This design was run with modified .lib files in place of the original ASAP7 PDK's. Gate delays, capacitances and power were changed (see the excerpt below), so these are not the results of the original ASAP7. The PDK's .lef, .gds and wire RC files are unchanged.

`config.mk`:
```
export PLATFORM = asap7
export DESIGN_NAME = dac_spi_tx
export DESIGN_NICKNAME = d
export VERILOG_FILES = /design/src/rtl/dac_pkg.sv /design/src/rtl/sclk_phase_cnt.sv /design/src/rtl/dac_spi_tx.sv
export SDC_FILE = /design/constraint.sdc
export NUM_CORES = 1
export LEC_CHECK = 0
export BUFFER_PORTS_ARGS = -buffer_cell BUFx4_ASAP7_75t_R
export CORE_MARGIN = 2
export CORE_UTILIZATION = 59
export CORNER = TC
export DETAILED_ROUTE_END_ITERATION = 8
export PLACE_DENSITY = 0.8
export RECOVER_POWER = 100
export REMOVE_ABC_BUFFERS = 1
export SYNTH_ARGS = -nofsm -noshare
export SYNTH_HDL_FRONTEND = slang
export SYNTH_SLANG_ARGS = --single-unit
export TC_NLDM_LIB_FILES = /design/modified/asap7sc7p5t_AO_RVT_TT_nldm_211120.lib /design/modified/asap7sc7p5t_INVBUF_RVT_TT_nldm_220122.lib /design/modified/asap7sc7p5t_OA_RVT_TT_nldm_211120.lib /design/modified/asap7sc7p5t_SIMPLE_RVT_TT_nldm_211120.lib /design/modified/asap7sc7p5t_SEQ_RVT_TT_nldm_220123.lib
export TNS_END_PERCENT = 20
```
`constraint.sdc`:
```
# times in ps, capacitances in fF
create_clock -name clk -period 270 [get_ports clk]
set_clock_uncertainty 5 [all_clocks]
set_input_delay 13.5 -clock clk [delete_from_list [all_inputs] [get_ports clk]]
set_output_delay 13.5 -clock clk [all_outputs]
set_load 5 [all_outputs]
```
`src/rtl/dac_pkg.sv`:
```
// dac_pkg
//   Shared definitions for the audio DAC serial transmit path.
//   Holds the FSM state encoding, the default frame geometry and a small helper
//   for sizing counters.
//   Build option: DAC_LDAC_EN (see dac_spi_tx) does not change anything here.

package dac_pkg;

    // Default frame geometry: 16-bit samples, sclk half-period of 114 cycles
    // for a 100 MHz system clock, and the minimum cs-high gap between frames.
    localparam int unsigned DATA_W_DEF      = 16;
    localparam int unsigned CLK_DIV_DEF     = 114;
    localparam int unsigned CS_HIGH_CYC_DEF = 8;

    typedef enum logic [2:0] {
        ST_IDLE  = 3'd0,
        ST_SETUP = 3'd1,
        ST_SHIFT = 3'd2,
        ST_HOLD  = 3'd3,
        ST_GAP   = 3'd4
    } state_t;

    function automatic int unsigned max_u(input int unsigned a, input int unsigned b);
        return (a > b) ? a : b;
    endfunction

    // Width needed to hold the values 0..n-1 (at least one bit).
    function automatic int unsigned cnt_width(input int unsigned n);
        return (n > 1) ? $clog2(n) : 1;
    endfunction

endpackage

```
`src/rtl/sclk_phase_cnt.sv`:
```
// sclk_phase_cnt
//   Loadable down-counter used for every timed interval of the DAC frame
//   (cs setup, each sclk half-period, cs hold and the inter-frame gap).
//   Loading value N-1 produces a single-cycle tick during the N-th cycle after
//   the load edge, so the owner changes state exactly N cycles after loading.
// Ports
//   clk       in   1      system clock
//   reset     in   1      synchronous, active-high reset (disarms the counter)
//   load      in   1      start a new interval
//   load_val  in   CNT_W  interval length minus one
//   tick      out  1      high for one cycle on the last cycle of the interval

module sclk_phase_cnt #(
    parameter int unsigned CNT_W = 8
) (
    input  logic             clk,
    input  logic             reset,
    input  logic             load,
    input  logic [CNT_W-1:0] load_val,
    output logic             tick
);

    logic [CNT_W-1:0] count;
    logic             armed;

    always_ff @(posedge clk) begin
        if (reset) begin
            count <= '0;
            armed <= 1'b0;
        end else if (load) begin
            count <= load_val;
            armed <= 1'b1;
        end else if (count != '0) begin
            count <= count - CNT_W'(1);
        end else begin
            // Interval finished without a reload: stay quiet until loaded again.
            armed <= 1'b0;
        end
    end

    assign tick = armed && (count == '0);

endmodule

```
`src/rtl/dac_spi_tx.sv`:
```
// dac_spi_tx
//   Serial transmitter for the audio DAC. Accepts one DATA_W-bit sample per
//   valid/ready handshake and shifts it out MSB first on cs/sclk/sdata.
//   Frame: SETUP (cs low, CLK_DIV cycles) -> DATA_W bits of sclk low/high
//   (CLK_DIV cycles each phase) -> HOLD (CLK_DIV cycles) -> GAP (cs high)
//   -> IDLE. All outputs are registered.
// Build option
//   DAC_LDAC_EN  adds the active-low ldac strobe, low for CLK_DIV cycles from
//                the cs rising edge; GAP then lasts max(CS_HIGH_CYC, CLK_DIV).
// Ports
//   clk          in   1       system clock
//   reset        in   1       synchronous, active-high reset; aborts a frame
//   dato         in   DATA_W  sample, sampled on the accept edge only
//   dato_valido  in   1       sample available
//   listo        out  1       ready; accept on dato_valido && listo
//   cs           out  1       DAC chip select, active low
//   sclk         out  1       serial clock, idles low
//   sdata        out  1       serial data, changes only while sclk is low
//   ldac         out  1       DAC latch strobe, active low (DAC_LDAC_EN only)

module dac_spi_tx
    import dac_pkg::*;
#(
    parameter int unsigned DATA_W      = DATA_W_DEF,
    parameter int unsigned CLK_DIV     = CLK_DIV_DEF,
    parameter int unsigned CS_HIGH_CYC = CS_HIGH_CYC_DEF
) (
    input  logic              clk,
    input  logic              reset,
    input  logic [DATA_W-1:0] dato,
    input  logic              dato_valido,
    output logic              listo,
    output logic              cs,
    output logic              sclk,
    output logic              sdata
`ifdef DAC_LDAC_EN
    ,
    output logic              ldac
`endif
);

`ifdef DAC_LDAC_EN
    localparam int unsigned GAP_CYC = max_u(CS_HIGH_CYC, CLK_DIV);
`else
    localparam int unsigned GAP_CYC = CS_HIGH_CYC;
`endif
    localparam int unsigned CNT_W = cnt_width(max_u(CLK_DIV, GAP_CYC));
    localparam int unsigned BIT_W = cnt_width(DATA_W);

    localparam logic [CNT_W-1:0] HALF_LOAD = CNT_W'(CLK_DIV - 1);
    localparam logic [CNT_W-1:0] GAP_LOAD  = CNT_W'(GAP_CYC - 1);
    localparam logic [BIT_W-1:0] LAST_BIT  = BIT_W'(DATA_W - 1);

    state_t              state, state_n;
    logic [DATA_W-1:0]   shreg, shreg_n;
    logic [BIT_W-1:0]    bit_cnt, bit_cnt_n;
    logic                phase_hi, phase_hi_n;
    logic                cs_n, sclk_n, sdata_n, listo_n;
    logic                cnt_load;
    logic [CNT_W-1:0]    cnt_val;
    logic                tick;
`ifdef DAC_LDAC_EN
    logic                ldac_n;
    logic [CNT_W-1:0]    ldac_cnt, ldac_cnt_n;
`endif

    sclk_phase_cnt #(
        .CNT_W (CNT_W)
    ) u_phase_cnt (
        .clk      (clk),
        .reset    (reset),
        .load     (cnt_load),
        .load_val (cnt_val),
        .tick     (tick)
    );

    always_ff @(posedge clk) begin
        if (reset) begin
            state    <= ST_IDLE;
            shreg    <= '0;
            bit_cnt  <= '0;
            phase_hi <= 1'b0;
            cs       <= 1'b1;
            sclk     <= 1'b0;
            sdata    <= 1'b0;
            listo    <= 1'b1;
`ifdef DAC_LDAC_EN
            ldac     <= 1'b1;
            ldac_cnt <= '0;
`endif
        end else begin
            state    <= state_n;
            shreg    <= shreg_n;
            bit_cnt  <= bit_cnt_n;
            phase_hi <= phase_hi_n;
            cs       <= cs_n;
            sclk     <= sclk_n;
            sdata    <= sdata_n;
            listo    <= listo_n;
`ifdef DAC_LDAC_EN
            ldac     <= ldac_n;
            ldac_cnt <= ldac_cnt_n;
`endif
        end
    end

    // Next-state logic computes the value every output takes after the coming
    // edge, so outputs stay registered while switching on the same edge as
    // the state they belong to.
    always_comb begin
        state_n    = state;
        shreg_n    = shreg;
        bit_cnt_n  = bit_cnt;
        phase_hi_n = phase_hi;
        cs_n       = cs;
        sclk_n     = sclk;
        sdata_n    = sdata;
        listo_n    = listo;
        cnt_load   = 1'b0;
        cnt_val    = HALF_LOAD;
`ifdef DAC_LDAC_EN
        ldac_n     = ldac;
        ldac_cnt_n = ldac_cnt;
`endif

        case (state)
            ST_IDLE: begin
                if (dato_valido && listo) begin
                    state_n   = ST_SETUP;
                    shreg_n   = dato;
                    bit_cnt_n = '0;
                    listo_n   = 1'b0;
                    cs_n      = 1'b0;
                    sclk_n    = 1'b0;
                    sdata_n   = dato[DATA_W-1];
                    cnt_load  = 1'b1;
                end
            end

            ST_SETUP: begin
                if (tick) begin
                    state_n    = ST_SHIFT;
                    phase_hi_n = 1'b0;
                    sdata_n    = shreg[DATA_W-1];
                    cnt_load   = 1'b1;
                end
            end

            ST_SHIFT: begin
                if (tick) begin
                    cnt_load = 1'b1;
                    if (!phase_hi) begin
                        sclk_n     = 1'b1;
                        phase_hi_n = 1'b1;
                    end else if (bit_cnt == LAST_BIT) begin
                        state_n    = ST_HOLD;
                        sclk_n     = 1'b0;
                        sdata_n    = 1'b0;
                        phase_hi_n = 1'b0;
                        bit_cnt_n  = '0;
                    end else begin
                        // Falling sclk: advance to the next bit while sclk is low.
                        sclk_n     = 1'b0;
                        phase_hi_n = 1'b0;
                        shreg_n    = {shreg[DATA_W-2:0], 1'b0};
                        sdata_n    = shreg[DATA_W-2];
                        bit_cnt_n  = bit_cnt + BIT_W'(1);
                    end
                end
            end

            ST_HOLD: begin
                if (tick) begin
                    state_n  = ST_GAP;
                    cs_n     = 1'b1;
                    cnt_load = 1'b1;
                    cnt_val  = GAP_LOAD;
`ifdef DAC_LDAC_EN
                    ldac_n     = 1'b0;
                    ldac_cnt_n = HALF_LOAD;
`endif
                end
            end

            ST_GAP: begin
`ifdef DAC_LDAC_EN
                // ldac has its own countdown because the shared counter is
                // busy timing the (possibly longer) gap.
                if (!ldac) begin
                    if (ldac_cnt == '0) begin
                        ldac_n = 1'b1;
                    end else begin
                        ldac_cnt_n = ldac_cnt - CNT_W'(1);
                    end
                end
`endif
                if (tick) begin
                    state_n = ST_IDLE;
                    listo_n = 1'b1;
`ifdef DAC_LDAC_EN
                    ldac_n  = 1'b1;
`endif
                end
            end

            default: begin
                state_n = ST_IDLE;
                cs_n    = 1'b1;
                sclk_n  = 1'b0;
                sdata_n = 1'b0;
                listo_n = 1'b1;
            end
        endcase
    end

endmodule

```
`asap7_excerpts/config.mk`:
```
# From asap7/config.mk (excerpt)
# The design's config.mk overrides what is set with ?=.
export DONT_USE_CELLS          = *x1p*_ASAP7* *xp*_ASAP7*
export DONT_USE_CELLS          += SDF* ICG*
export IO_PLACER_H             ?= M4
export IO_PLACER_V             ?= M5
export PLACE_DENSITY ?= 0.60
export MIN_ROUTING_LAYER       ?= M2
export MIN_CLK_ROUTING_LAYER   ?= M4
export MAX_ROUTING_LAYER       ?= M7
```
`asap7_excerpts/tech.lef`:
```
# From asap7/lef/asap7_tech_1x_201209.lef (excerpt)
LAYER M1
  TYPE ROUTING ;
  DIRECTION VERTICAL ;
  PITCH 0.036 ;
  WIDTH 0.018 ;
END M1
LAYER M2
  TYPE ROUTING ;
  DIRECTION HORIZONTAL ;
  WIDTH 0.018 ;
  PITCH 0.045 0.036 ;
END M2
LAYER M3
  TYPE ROUTING ;
  DIRECTION VERTICAL ;
  PITCH 0.036 ;
  WIDTH 0.018 ;
END M3
LAYER M4
  TYPE ROUTING ;
  DIRECTION HORIZONTAL ;
  PITCH 0.048 ;
  WIDTH 0.024 ;
END M4
LAYER M5
  TYPE ROUTING ;
  DIRECTION VERTICAL ;
  PITCH 0.048 ;
  WIDTH 0.024 ;
END M5
LAYER M6
  TYPE ROUTING ;
  DIRECTION HORIZONTAL ;
  PITCH 0.064 ;
  WIDTH 0.032 ;
END M6
LAYER M7
  TYPE ROUTING ;
  DIRECTION VERTICAL ;
  PITCH 0.064 ;
  WIDTH 0.032 ;
  TYPE ROUTING ;
  DIRECTION VERTICAL ;
END M7
# From asap7/lef/asap7sc7p5t_28_R_1x_220121a.lef (excerpt)
SITE asap7sc7p5t
  CLASS CORE ;
  SIZE 0.054 BY 0.270 ;
END asap7sc7p5t
```
`asap7_excerpts/setRC.tcl`:
```
# From asap7/setRC.tcl (excerpt)
# Resistance in kohm and capacitance in fF, per um of wire. Final timing uses extracted values instead.
set_layer_rc -layer M2 -resistance 4.62311E-02 -capacitance 1.84542E-01
set_layer_rc -layer M3 -resistance 3.63251E-02 -capacitance 1.53955E-01
set_layer_rc -layer M4 -resistance 2.03083E-02 -capacitance 1.89434E-01
set_layer_rc -layer M5 -resistance 1.93005E-02 -capacitance 1.71593E-01
set_layer_rc -layer M6 -resistance 1.18619E-02 -capacitance 1.76146E-01
set_layer_rc -layer M7 -resistance 1.25311E-02 -capacitance 1.47030E-01
set_wire_rc -signal -resistance 3.23151E-02 -capacitance 1.73323E-01
set_wire_rc -clock -resistance 5.13971E-02 -capacitance 1.44549E-01
```
`asap7_excerpts/modified/cells.lib`:
```
/* Modified .lib (not the original ASAP7 values) */
/* An excerpt, not the whole library; the values are the modified ones that the flow read. Cells:
   for some kinds of gate, the type with the most instances after synthesis. It also covers part of
   the worst setup path after synthesis. Delay tables are given for some arcs of that path, cut to
   the rows and columns near its slews and loads. Of an arc's conditions, only those that set its
   delay on the path are kept. Further tables are examples, with their first few index points only.
   All files have the units and conditions of the first. Everything else is left out. */
/* /design/modified/asap7sc7p5t_AO_RVT_TT_nldm_211120.lib (modified) */
library (asap7sc7p5t_AO_RVT_TT_nldm_211120) {
  delay_model : table_lookup;
  capacitive_load_unit (1,ff);
  leakage_power_unit : "1pW";
  time_unit : "1ps";
  voltage_unit : "1V";
  input_threshold_pct_fall : 50;
  input_threshold_pct_rise : 50;
  nom_voltage : 0.7;
  output_threshold_pct_fall : 50;
  output_threshold_pct_rise : 50;
  slew_lower_threshold_pct_fall : 10;
  slew_lower_threshold_pct_rise : 10;
  slew_upper_threshold_pct_fall : 90;
  slew_upper_threshold_pct_rise : 90;
  lu_table_template (delay_template_7x7_x1) {
    variable_1 : input_net_transition;
    variable_2 : total_output_net_capacitance;
  }
  power_lut_template (power_template_7x7_x1) {
    variable_1 : input_transition_time;
    variable_2 : total_output_net_capacitance;
  }
  cell (AO21x1_ASAP7_75t_R) {
    area : 0.08748;
    leakage_power () {
      value : 317.892;
    }
    pin (Y) {
      direction : output;
      function : "(A1 * A2) + (B)";
      max_capacitance : 46.08;
      timing () {
        related_pin : "A1";
        timing_sense : positive_unate;
        timing_type : combinational;
        cell_rise (delay_template_7x7_x1) {
          index_1 ("5, 10");
          index_2 ("0.72, 1.44");
          values ( \
            "14.3042, 17.1118", \
            "15.2547, 18.0609" \
          );
        }
      }
      internal_power () {
        related_pin : "B";
        when : "(!A1 * !A2)";
        rise_power (power_template_7x7_x1) {
          index_1 ("5, 10");
          index_2 ("0.72, 1.44, 2.88");
          values ( \
            "0.117244, 0.121946, 0.125796", \
            "0.112418, 0.116855, 0.120846" \
          );
        }
      }
    }
    pin (A1) {
      direction : input;
      capacitance : 0.622748;
    }
    pin (A2) {
      direction : input;
      capacitance : 0.638422;
    }
    pin (B) {
      direction : input;
      capacitance : 0.639225;
    }
  }
}
/* /design/modified/asap7sc7p5t_INVBUF_RVT_TT_nldm_220122.lib (modified) */
library (asap7sc7p5t_INVBUF_RVT_TT_nldm_211120) {
  lu_table_template (delay_template_7x7_x1) {
    variable_1 : input_net_transition;
    variable_2 : total_output_net_capacitance;
  }
  cell (BUFx2_ASAP7_75t_R) {
    area : 0.0729;
    leakage_power () {
      value : 278.309;
    }
    pin (Y) {
      direction : output;
      function : "A";
      max_capacitance : 92.16;
    }
    pin (A) {
      direction : input;
      capacitance : 0.528936;
    }
  }
  cell (BUFx6f_ASAP7_75t_R) {
    area : 0.1458;
    pin (Y) {
      direction : output;
      function : "A";
      max_capacitance : 184.32;
      timing () {
        related_pin : "A";
        timing_sense : positive_unate;
        timing_type : combinational;
        cell_rise (delay_template_7x7_x1) {
          index_1 ("10, 20");
          index_2 ("5.76, 11.52");
          values ( \
            "16.0109, 19.6307", \
            "18.8124, 22.4171" \
          );
        }
      }
    }
    pin (A) {
      direction : input;
      capacitance : 1.19084;
    }
  }
  cell (INVx1_ASAP7_75t_R) {
    area : 0.04374;
    leakage_power () {
      value : 65.4833;
    }
    pin (Y) {
      direction : output;
      function : "!A";
      max_capacitance : 46.08;
      timing () {
        related_pin : "A";
        timing_sense : negative_unate;
        timing_type : combinational;
        cell_rise (delay_template_7x7_x1) {
          index_1 ("5, 10");
          index_2 ("0.72, 1.44");
          values ( \
            "5.52572, 7.873", \
            "6.95949, 9.29272" \
          );
        }
      }
    }
    pin (A) {
      direction : input;
      capacitance : 0.681921;
    }
  }
}
/* /design/modified/asap7sc7p5t_OA_RVT_TT_nldm_211120.lib (modified) */
library (asap7sc7p5t_OA_RVT_TT_nldm_211120) {
  lu_table_template (delay_template_7x7_x1) {
    variable_1 : input_net_transition;
    variable_2 : total_output_net_capacitance;
  }
  cell (OA211x2_ASAP7_75t_R) {
    area : 0.11664;
    leakage_power () {
      value : 351.75;
    }
    pin (Y) {
      direction : output;
      function : "(A1 * B * C) + (A2 * B * C)";
      max_capacitance : 92.16;
    }
    pin (A1) {
      direction : input;
      capacitance : 0.639401;
    }
    pin (A2) {
      direction : input;
      capacitance : 0.677149;
    }
    pin (B) {
      direction : input;
      capacitance : 0.515894;
    }
    pin (C) {
      direction : input;
      capacitance : 0.529835;
    }
  }
  cell (OAI21x1_ASAP7_75t_R) {
    area : 0.11664;
    pin (Y) {
      direction : output;
      function : "(!A1 * !A2) + (!B)";
      max_capacitance : 46.08;
      timing () {
        related_pin : "B";
        timing_sense : negative_unate;
        timing_type : combinational;
        when : "(!A1 * A2)";
        cell_fall (delay_template_7x7_x1) {
          index_1 ("10, 20");
          index_2 ("2.88, 5.76, 11.52");
          values ( \
            "12.5594, 19.0507, 31.794", \
            "15.1109, 21.5012, 34.3861" \
          );
        }
      }
    }
    pin (A1) {
      direction : input;
      capacitance : 1.45724;
    }
    pin (A2) {
      direction : input;
      capacitance : 1.24777;
    }
    pin (B) {
      direction : input;
      capacitance : 1.6384;
    }
  }
}
/* /design/modified/asap7sc7p5t_SIMPLE_RVT_TT_nldm_211120.lib (modified) */
library (asap7sc7p5t_SIMPLE_RVT_TT_nldm_211120) {
  lu_table_template (delay_template_7x7_x1) {
    variable_1 : input_net_transition;
    variable_2 : total_output_net_capacitance;
  }
  power_lut_template (power_template_7x7_x1) {
    variable_1 : input_transition_time;
    variable_2 : total_output_net_capacitance;
  }
  cell (AND3x1_ASAP7_75t_R) {
    area : 0.08748;
    leakage_power () {
      value : 135.018;
    }
    pin (Y) {
      direction : output;
      function : "(A * B * C)";
      max_capacitance : 46.08;
    }
    pin (A) {
      direction : input;
      capacitance : 0.684116;
    }
    pin (B) {
      direction : input;
      capacitance : 0.641497;
    }
    pin (C) {
      direction : input;
      capacitance : 0.640656;
    }
  }
  cell (AND4x2_ASAP7_75t_R) {
    area : 0.11664;
    pin (Y) {
      direction : output;
      function : "(A * B * C * D)";
      max_capacitance : 92.16;
      timing () {
        related_pin : "B";
        timing_sense : positive_unate;
        timing_type : combinational;
        cell_rise (delay_template_7x7_x1) {
          index_1 ("20, 40");
          index_2 ("2.88, 5.76, 11.52");
          values ( \
            "26.2262, 30.9841, 39.0673", \
            "29.1809, 33.8981, 41.9751" \
          );
        }
      }
    }
    pin (A) {
      direction : input;
      capacitance : 0.689158;
    }
    pin (B) {
      direction : input;
      capacitance : 0.63934;
    }
    pin (C) {
      direction : input;
      capacitance : 0.636472;
    }
    pin (D) {
      direction : input;
      capacitance : 0.656347;
    }
  }
  cell (MAJx2_ASAP7_75t_R) {
    area : 0.13122;
    leakage_power () {
      value : 383.45;
    }
    pin (Y) {
      direction : output;
      function : "(A * B) + (A * C) + (B * C)";
      max_capacitance : 92.16;
      timing () {
        related_pin : "A";
        timing_sense : positive_unate;
        timing_type : combinational;
        cell_rise (delay_template_7x7_x1) {
          index_1 ("5, 10, 20");
          index_2 ("1.44, 2.88");
          values ( \
            "15.0465, 17.7164", \
            "16.0707, 18.7354", \
            "18.3167, 20.9709" \
          );
        }
      }
    }
    pin (A) {
      direction : input;
      capacitance : 0.573713;
    }
    pin (B) {
      direction : input;
      capacitance : 1.0826;
    }
    pin (C) {
      direction : input;
      capacitance : 0.92065;
    }
  }
  cell (NAND2x1_ASAP7_75t_R) {
    area : 0.08748;
    leakage_power () {
      value : 221.702;
    }
    pin (Y) {
      direction : output;
      function : "(!A) + (!B)";
      max_capacitance : 46.08;
      timing () {
        related_pin : "B";
        timing_sense : negative_unate;
        timing_type : combinational;
        cell_rise (delay_template_7x7_x1) {
          index_1 ("10, 20");
          index_2 ("0.72, 1.44, 2.88");
          values ( \
            "10.5685, 13.6953, 19.804", \
            "13.8407, 17.4511, 23.5576" \
          );
        }
      }
      internal_power () {
        related_pin : "B";
        rise_power (power_template_7x7_x1) {
          index_1 ("5, 10, 20");
          index_2 ("0.72, 1.44, 2.88");
          values ( \
            "0.137665, 0.143142, 0.147577", \
            "0.13225, 0.13654, 0.141503", \
            "0.126892, 0.130156, 0.135102" \
          );
        }
      }
    }
    pin (A) {
      direction : input;
      capacitance : 1.01989;
    }
    pin (B) {
      direction : input;
      capacitance : 1.02004;
    }
  }
  cell (NOR2x1_ASAP7_75t_R) {
    area : 0.08748;
    leakage_power () {
      value : 112.426;
    }
    pin (Y) {
      direction : output;
      function : "(!A * !B)";
      max_capacitance : 46.08;
      timing () {
        related_pin : "A";
        timing_sense : negative_unate;
        timing_type : combinational;
        cell_rise (delay_template_7x7_x1) {
          index_1 ("5, 10, 20");
          index_2 ("0.72, 1.44, 2.88");
          values ( \
            "5.88756, 7.66735, 11.1736", \
            "6.84139, 8.63524, 12.1597", \
            "8.3558, 10.3519, 13.8953" \
          );
        }
      }
    }
    pin (A) {
      direction : input;
      capacitance : 0.941278;
    }
    pin (B) {
      direction : input;
      capacitance : 0.956149;
    }
  }
  cell (OR3x1_ASAP7_75t_R) {
    area : 0.08748;
    leakage_power () {
      value : 130.398;
    }
    pin (Y) {
      direction : output;
      function : "(A) + (B) + (C)";
      max_capacitance : 46.08;
      timing () {
        related_pin : "A";
        timing_sense : positive_unate;
        timing_type : combinational;
        cell_rise (delay_template_7x7_x1) {
          index_1 ("5, 10, 20");
          index_2 ("0.72, 1.44");
          values ( \
            "15.0343, 18.4924", \
            "16.9279, 20.3794", \
            "20.1766, 23.6365" \
          );
        }
      }
    }
    pin (A) {
      direction : input;
      capacitance : 0.739386;
    }
    pin (B) {
      direction : input;
      capacitance : 0.691328;
    }
    pin (C) {
      direction : input;
      capacitance : 0.691685;
    }
  }
  cell (XNOR2x2_ASAP7_75t_R) {
    area : 0.16038;
    leakage_power () {
      value : 366.632;
    }
    pin (Y) {
      direction : output;
      function : "(A * B) + (!A * !B)";
      max_capacitance : 92.16;
      timing () {
        related_pin : "A";
        timing_sense : positive_unate;
        timing_type : combinational;
        when : "B";
        cell_rise (delay_template_7x7_x1) {
          index_1 ("5, 10, 20");
          index_2 ("1.44, 2.88");
          values ( \
            "15.6409, 18.2805", \
            "16.4655, 19.1048", \
            "18.0713, 20.7018" \
          );
        }
      }
    }
    pin (A) {
      direction : input;
      capacitance : 1.20609;
    }
    pin (B) {
      direction : input;
      capacitance : 1.16603;
    }
  }
}
/* /design/modified/asap7sc7p5t_SEQ_RVT_TT_nldm_220123.lib (modified) */
library (asap7sc7p5t_SEQ_RVT_TT_nldm_220123) {
  lu_table_template (delay_template_7x7) {
    variable_1 : input_net_transition;
    variable_2 : total_output_net_capacitance;
  }
  power_lut_template (passive_power_template_7x1) {
    variable_1 : input_transition_time;
  }
  cell (DFFHQNx1_ASAP7_75t_R) {
    area : 0.2916;
    leakage_power () {
      value : 560.558;
    }
    pin (QN) {
      direction : output;
      function : "IQN";
      max_capacitance : 46.08;
      timing () {
        related_pin : "CLK";
        timing_sense : non_unate;
        timing_type : rising_edge;
        cell_rise (delay_template_7x7) {
          index_1 ("5, 10");
          index_2 ("2.88, 5.76");
          values ( \
            "53.1285, 64.9722", \
            "54.6707, 66.5129" \
          );
        }
      }
    }
    pin (CLK) {
      direction : input;
      capacitance : 0.621904;
      internal_power () {
        when : "(!D * !QN)";
        fall_power (passive_power_template_7x1) {
          index_1 ("5, 10, 20");
          values ( \
            "0.516453, 0.513365, 0.508055" \
          );
        }
      }
    }
    pin (D) {
      direction : input;
      capacitance : 0.732057;
    }
    ff (IQN,IQNN) {
      clocked_on : "CLK";
      next_state : "!D";
    }
  }
}
```
# results with the modified .lib
Word level (Yosys, flattened, before mapping) --
Cells that the tools add are included. W data, S select, Z words.
Word-level totals: flip-flop bits (word level) 36, output and inout port bits 4, input bits 19
Operators by class: $add $sub $neg 2, bitwise operators 4, equality and inequality tests 14, multiplexer cells 42, reductions and logical operators 20
Operators with widths (count):
- $mux W16 | 4
- $pmux W16 S2 | 1
- $mux W7 | 4
- $mux W3 | 7
- $ne A2 B2 Y1 const B | 9
- $mux W4 | 4
- $pmux W3 S5 | 1
- $mux W1 | 14
- $reduce_and A3 Y1 | 4
- $reduce_and A5 Y1 | 2
- $pmux W1 S3 | 3
- $reduce_or A3 Y1 | 3
- $pmux W4 S2 | 1
- $logic_not A7 Y1 | 1
- $reduce_and A7 Y1 | 1
- $reduce_bool A7 Y1 | 1
- $sub A7 B1 Y7 const B | 1
- $eq A3 B2 Y1 const B | 2
- $reduce_bool A2 Y1 | 3
- $add A4 B1 Y4 const B | 1
- $eq A4 B4 Y1 const B | 1
- $not A1 Y1 | 4
- $pmux W1 S2 | 2
- $pmux W1 S4 | 1
- other kinds (6) | 7

Depth between registers and ports, before layout --
word-level depth 5, depth in mapped cells 9, mapped depth without buffers 6

Hierarchy --
Synthesis repeated with hierarchy kept, for this count alone.
Unflattened totals: cell total of the unflattened synthesis 252, area total of the unflattened synthesis 30.735 um2
Modules (own cells, without submodules):
- dac_spi_tx | area an instance 24.013 um2, cells an instance 203, instances 1
- sclk_phase_cnt | area an instance 6.721 um2, cells an instance 49, instances 1

Least setup slack after synthesis --
OpenSTA, ideal clock, no wires.
kind register to register, from reg u_phase_cnt.count[1], to reg shreg[10], clock period less this slack 244.2 ps, data required time 249.0 ps, data arrival time 223.2 ps, path buffers 2, setup slack 25.8 ps, cell stages (with the launch flop) 9, library setup time 16.0 ps, cells stage by stage DFFHQNx1 AND4x2 AND4x1 OA211x2 BUFx6f OAI21x1 BUFx6f NAND2x1 OA211x2
On the way: longest elaborated chain between the ends 4
RTL lines:
- from (decl) | RTL line sclk_phase_cnt.sv:23 | logic [CNT_W-1:0] count;
- from (signal assigned) | RTL line sclk_phase_cnt.sv:31 | count <= load_val;
- from (signal assigned) | RTL line sclk_phase_cnt.sv:34 | count <= count - CNT_W'(1);
- $logic_not A7 Y1 | RTL line sclk_phase_cnt.sv:41 | assign tick = armed && (count == '0);
- $logic_and A1 B1 Y1 | RTL line sclk_phase_cnt.sv:41
- $ne A2 B2 Y1 (no source line)
- $reduce_and A5 Y1 (no source line)
- to (signal assigned) | RTL line dac_spi_tx.sv:93 | shreg <= shreg_n;
- to (decl) | RTL line dac_spi_tx.sv:55 | logic [DATA_W-1:0] shreg, shreg_n;
Every way passes these cells. A chain may end at the register's enable or synchronous reset.

Final worst setup path --
from reg state[0], to reg u_phase_cnt.count[6]
On the way: longest elaborated chain between the ends 4, elaborated cells between the ends (all ways) 9, classes of those cells 3 x eq/ne; 3 x mux; 3 x reduce/logical
RTL lines:
- from (decl) | RTL line dac_spi_tx.sv:54 | state_t state, state_n;
- from (signal assigned) | RTL line dac_spi_tx.sv:92 | state <= state_n;
- $eq A3 B2 Y1 / $eq A3 B1 Y1 (equally long branches) | RTL line dac_spi_tx.sv:126 | case (state)
- $reduce_or A3 Y1 (no source line)
- $pmux W1 S2 | RTL line dac_spi_tx.sv:126
- $mux W7 / $reduce_bool A2 Y1 (equally long branches)
Several ways; a longest one is shown, not always the timed one.

Use of the excerpt's cells after synthesis --
Cells by type:
- DFFHQNx1 | count 36, total area 10.498 um2
- AO21x1 | count 28, total area 2.449 um2
- NAND2x1 | count 27, total area 2.362 um2
- NOR2x1 | count 21, total area 1.837 um2
- OA211x2 | count 20, total area 2.333 um2
- INVx1 | count 19, total area 0.831 um2
- AND3x1 | count 14, total area 1.225 um2
- OAI21x1 | count 6, total area 0.700 um2
- BUFx2 | count 6, total area 0.437 um2
- OR3x1 | count 5, total area 0.437 um2
- BUFx6f | count 4, total area 0.583 um2
- XNOR2x2 | count 1, total area 0.160 um2
- MAJx2 | count 1, total area 0.131 um2
- AND4x2 | count 1, total area 0.117 um2
- types not in the excerpt (14) | count 48, total area 5.118 um2
- all cells | count 237, total area 29.218 um2

Cell delays on the worst setup path before layout --
OpenSTA, ideal clock, no wires.
Start of the path: kind register to register, launch clock arrival 0.0 ps
Arcs:
- DFFHQNx1 | pins CLK to QN, edges rise to rise, input slew 0.0 ps, fanout 4, load 3.77 fF, arc delay 55.2 ps
- AND4x2 | pins B to Y, edges rise to rise, input slew 39.5 ps, fanout 7, load 5.72 fF, arc delay 33.8 ps
- AND4x1 | pins C to Y, edges rise to rise, input slew 22.2 ps, fanout 2, load 1.32 fF, arc delay 22.2 ps
- OA211x2 | pins A2 to Y, edges rise to rise, input slew 12.5 ps, fanout 1, load 1.19 fF, arc delay 21.0 ps
- BUFx6f | pins A to Y, edges rise to rise, input slew 10.4 ps, fanout 6, load 7.95 fF, arc delay 17.5 ps
- OAI21x1 | pins B to Y, edges rise to fall, input slew 13.5 ps, fanout 4, load 4.02 fF, arc delay 16.0 ps
- BUFx6f | pins A to Y, edges fall to fall, input slew 29.6 ps, fanout 10, load 10.20 fF, arc delay 25.0 ps
- NAND2x1 | pins B to Y, edges fall to rise, input slew 14.2 ps, fanout 1, load 0.52 fF, arc delay 11.0 ps
- OA211x2 | pins B to Y, edges rise to rise, input slew 16.1 ps, fanout 1, load 0.73 fF, arc delay 21.5 ps
At the end point: data arrival time 223.2 ps, data required time 249.0 ps, setup slack 25.8 ps

# results with the modified .lib
==> metrics <==
Synth cell types=28; Top FF cell, synth=DFFHQNx1; # IOs=23; number of global-route vias before repair=about 2.0k; Wirelength per Cell=roughly 1.6 um; worst path required time=around 300 ps; Final Util=0.7231; Mapped Area=between 20 and 30 um2; crit path max fanout=7; Highest Clock Rate=~4100 MHz; Slowest-stage cell, CP=DFFHQNx1; Detailed Route WL=approximately 520 um; Cells on Worst Hold Path=3; n_diodes=0; Resized cells post-CTS=0; hold crit path type=in -> reg; die width=11.04 um; Mean Syn Cell Area=0.1233 um2; clock buffer count from CTS=5; Critical Path AT=around 280 ps; Seq cells post-synth=36; global route total overflow=0; minimum clock period=around 250 ps; max-cap check violation count=0; Setup-failing EPs final=0; placer congestion estimate=~0.55; CTS root buf=BUFx2; clock sink total=36; fraction of layout cells with a size suffix above 1=0.3456; Mapped Cells=about 240; first-pass GRT wire length=roughly 850 um; Layout Cells excl Fill=322; Critical Path End Type=register; initial drt markers=50; Starting Density=0.6214; period utilization=0.9144; Critical Path Source Type=register; cell repeated most along the worst path=OA211x2; R2R setup slack=23 ps; most frequent cells in the layout=36 x DFFHQNx1, 28 x AO21x1, 27 x NAND2x1; Die Y=roughly 11 um; Static Leak=about 0.06 uW; DRC viols=0; top cells by area, synth=DFFHQNx1 36%, AO21x1 8.4%, NAND2x1 8.1%; Crit Path Category=reg -> reg; port buffer count=22; Hold Startpoint=dato[14]; 1st-pass router iterations=4; Area growth syn-to-layout=16.37%; Vias/cell=about 6.8; commonest non-fill, non-tap cell in the layout=DFFHQNx1; maximum VDD drop=0.005603 V; pin count of the biggest net entering global routing=32; delay-heaviest family, CP=simple AND/OR/NAND/NOR gates; WP buf/inv=0; Rows=25; fin nets=290; Hold Worst Slack=2.454 ps; Pwr Total=between 800 and 900 uW; status=finished clean; Post-DP Area=about 33 um2; Placed Cells=306; Final Cell Area=~34 um2; largest area contributor in the netlist=DFFHQNx1; register area share after synthesis=0.3593; CTS tree=done; Post-DRT Antenna Nets=0; DPL Wire Length=roughly 380 um; Yosys warnings=1; GRT Util Overall=0.05204; crit path cell chain=NAND2x1, OR4x1, OA211x2, NOR2x1, OA211x2; Relative slew margins=0.7232; Clock Latency Late Sink=48 ps; via count=roughly 2.2k; die area=121.8 um2; largest buffer count on any clock path=2; Critical R2R Capture=u_phase_cnt.count[6]; slowest cell delay on critical path=around 74 ps; final hold vios=0; Post-synth ARST share=0; clock transition time at the flip-flop clock pins of the worst setup and hold paths=about 36 ps; top cell type's share of synthesized area=0.3593; r2r startpoint=state[0]; worst reg2reg path depth=5; unrepaired setup endpoints after global routing=false; core area=~47 um2; WHS Endpoint=shreg[14]; worst-margin pin slew=88.59 ps; Pwr Density=roughly 26000 nW/um2; CTS H-tree lvls=2; Slew Limit Fails=0
final cells by class:
class | count | area, um2
clock inverters | 1 | 0.1021
flip-flops and latches | 36 | 10.50
repair buffers | 41 | 3.937
well taps | 50 | 1.458
multi-input cells | 167 | 16.45
clock buffers | 7 | 0.6561
inverters | 20 | 0.9040
fillers | 247 | 13.02
cells in the mapped netlist (3+ instances only):
cell type,count
AND2x2,12
AND3x1,14
AO21x1,28
AO32x1,6
AOI21x1,7
BUFx2,6
BUFx3,4
BUFx6f,4
DFFHQNx1,36
INVx1,19
NAND2x1,27
NOR2x1,21
OA211x2,20
OA21x2,5
OAI21x1,6
OR2x2,3
OR3x1,5
how the worst max path moves through the flow:
stage | from | to | slack, ps | depth (start not counted)
after floorplan | state[2] | shreg[10] | -150 | 5
after global placement | state[0] | u_phase_cnt.count[6] | 29 | 5
after detailed placement | state[0] | u_phase_cnt.count[6] | 27 | 5
after CTS | state[0] | u_phase_cnt.count[6] | 24 | 5
after global routing | u_phase_cnt.count[0] | state[1] | 16 | 6
final | state[0] | u_phase_cnt.count[6] | 23 | 5
through the flow:
step / TNS, ps / worst slack (ps)
floorplan: -2603 / -149.5
global placement: 0 / 29.31
detailed placement: 0 / 27.30
CTS: 0 / 24.14
global route: 0 / 16.10
finish: 0 / 23.10
cell families (layout without fill, tap and decap cells):
group | after synthesis | count (layout) | synth area share
compound gates | 76 | 76 | 0.2784
xor+xnor | 2 | 2 | 0.01098
fa+ha+maj | 1 | 1 | 0.004491
buf+inv | 34 | 69 | 0.07784
flops | 36 | 36 | 0.3593
simple gates | 88 | 88 | 0.2690
layer usage:
metal,GRT usage,wire [um],share of wire,vias up
M1,-,-,-,887
M2,0.1141,202,0.39,1140
M3,0.09853,242,0.47,136
M4,0.02153,50,0.097,24
M5,0.01911,23,0.044,0
M6,0,0,0,0
M7,0,0,0,-
what timing repair did:
| item | CTS | global route |
|---|---|---|
| setup buffers | 0 | 0 |
| hold buffers | 6 | 2 |
| hold endpoints to repair | 12 | 2 |
flip-flops by register name (all words and copies together), names as in the netlist:
name	count
u_phase_cnt.count	7
sclk	1
phase_hi	1
sdata	1
listo	1
u_phase_cnt.armed	1
shreg	16
bit_cnt	4
cs	1
state	3
worst reg2reg max path, stage by stage, from the launching register on:
cell and delay, ps:
DFFHQNx1 74, NAND2x1 16, OR4x1 64, OA211x2 43, NOR2x1 12, OA211x2 22
power breakdown:
part           total [uW]  internal (uW)  leakage (uW)  switching, uW
clock network         121           54.9       0.00169           65.8
registers             274            229        0.0197           45.0
logic                 496            244        0.0400            252
Power figures use the tool's default switching activity.
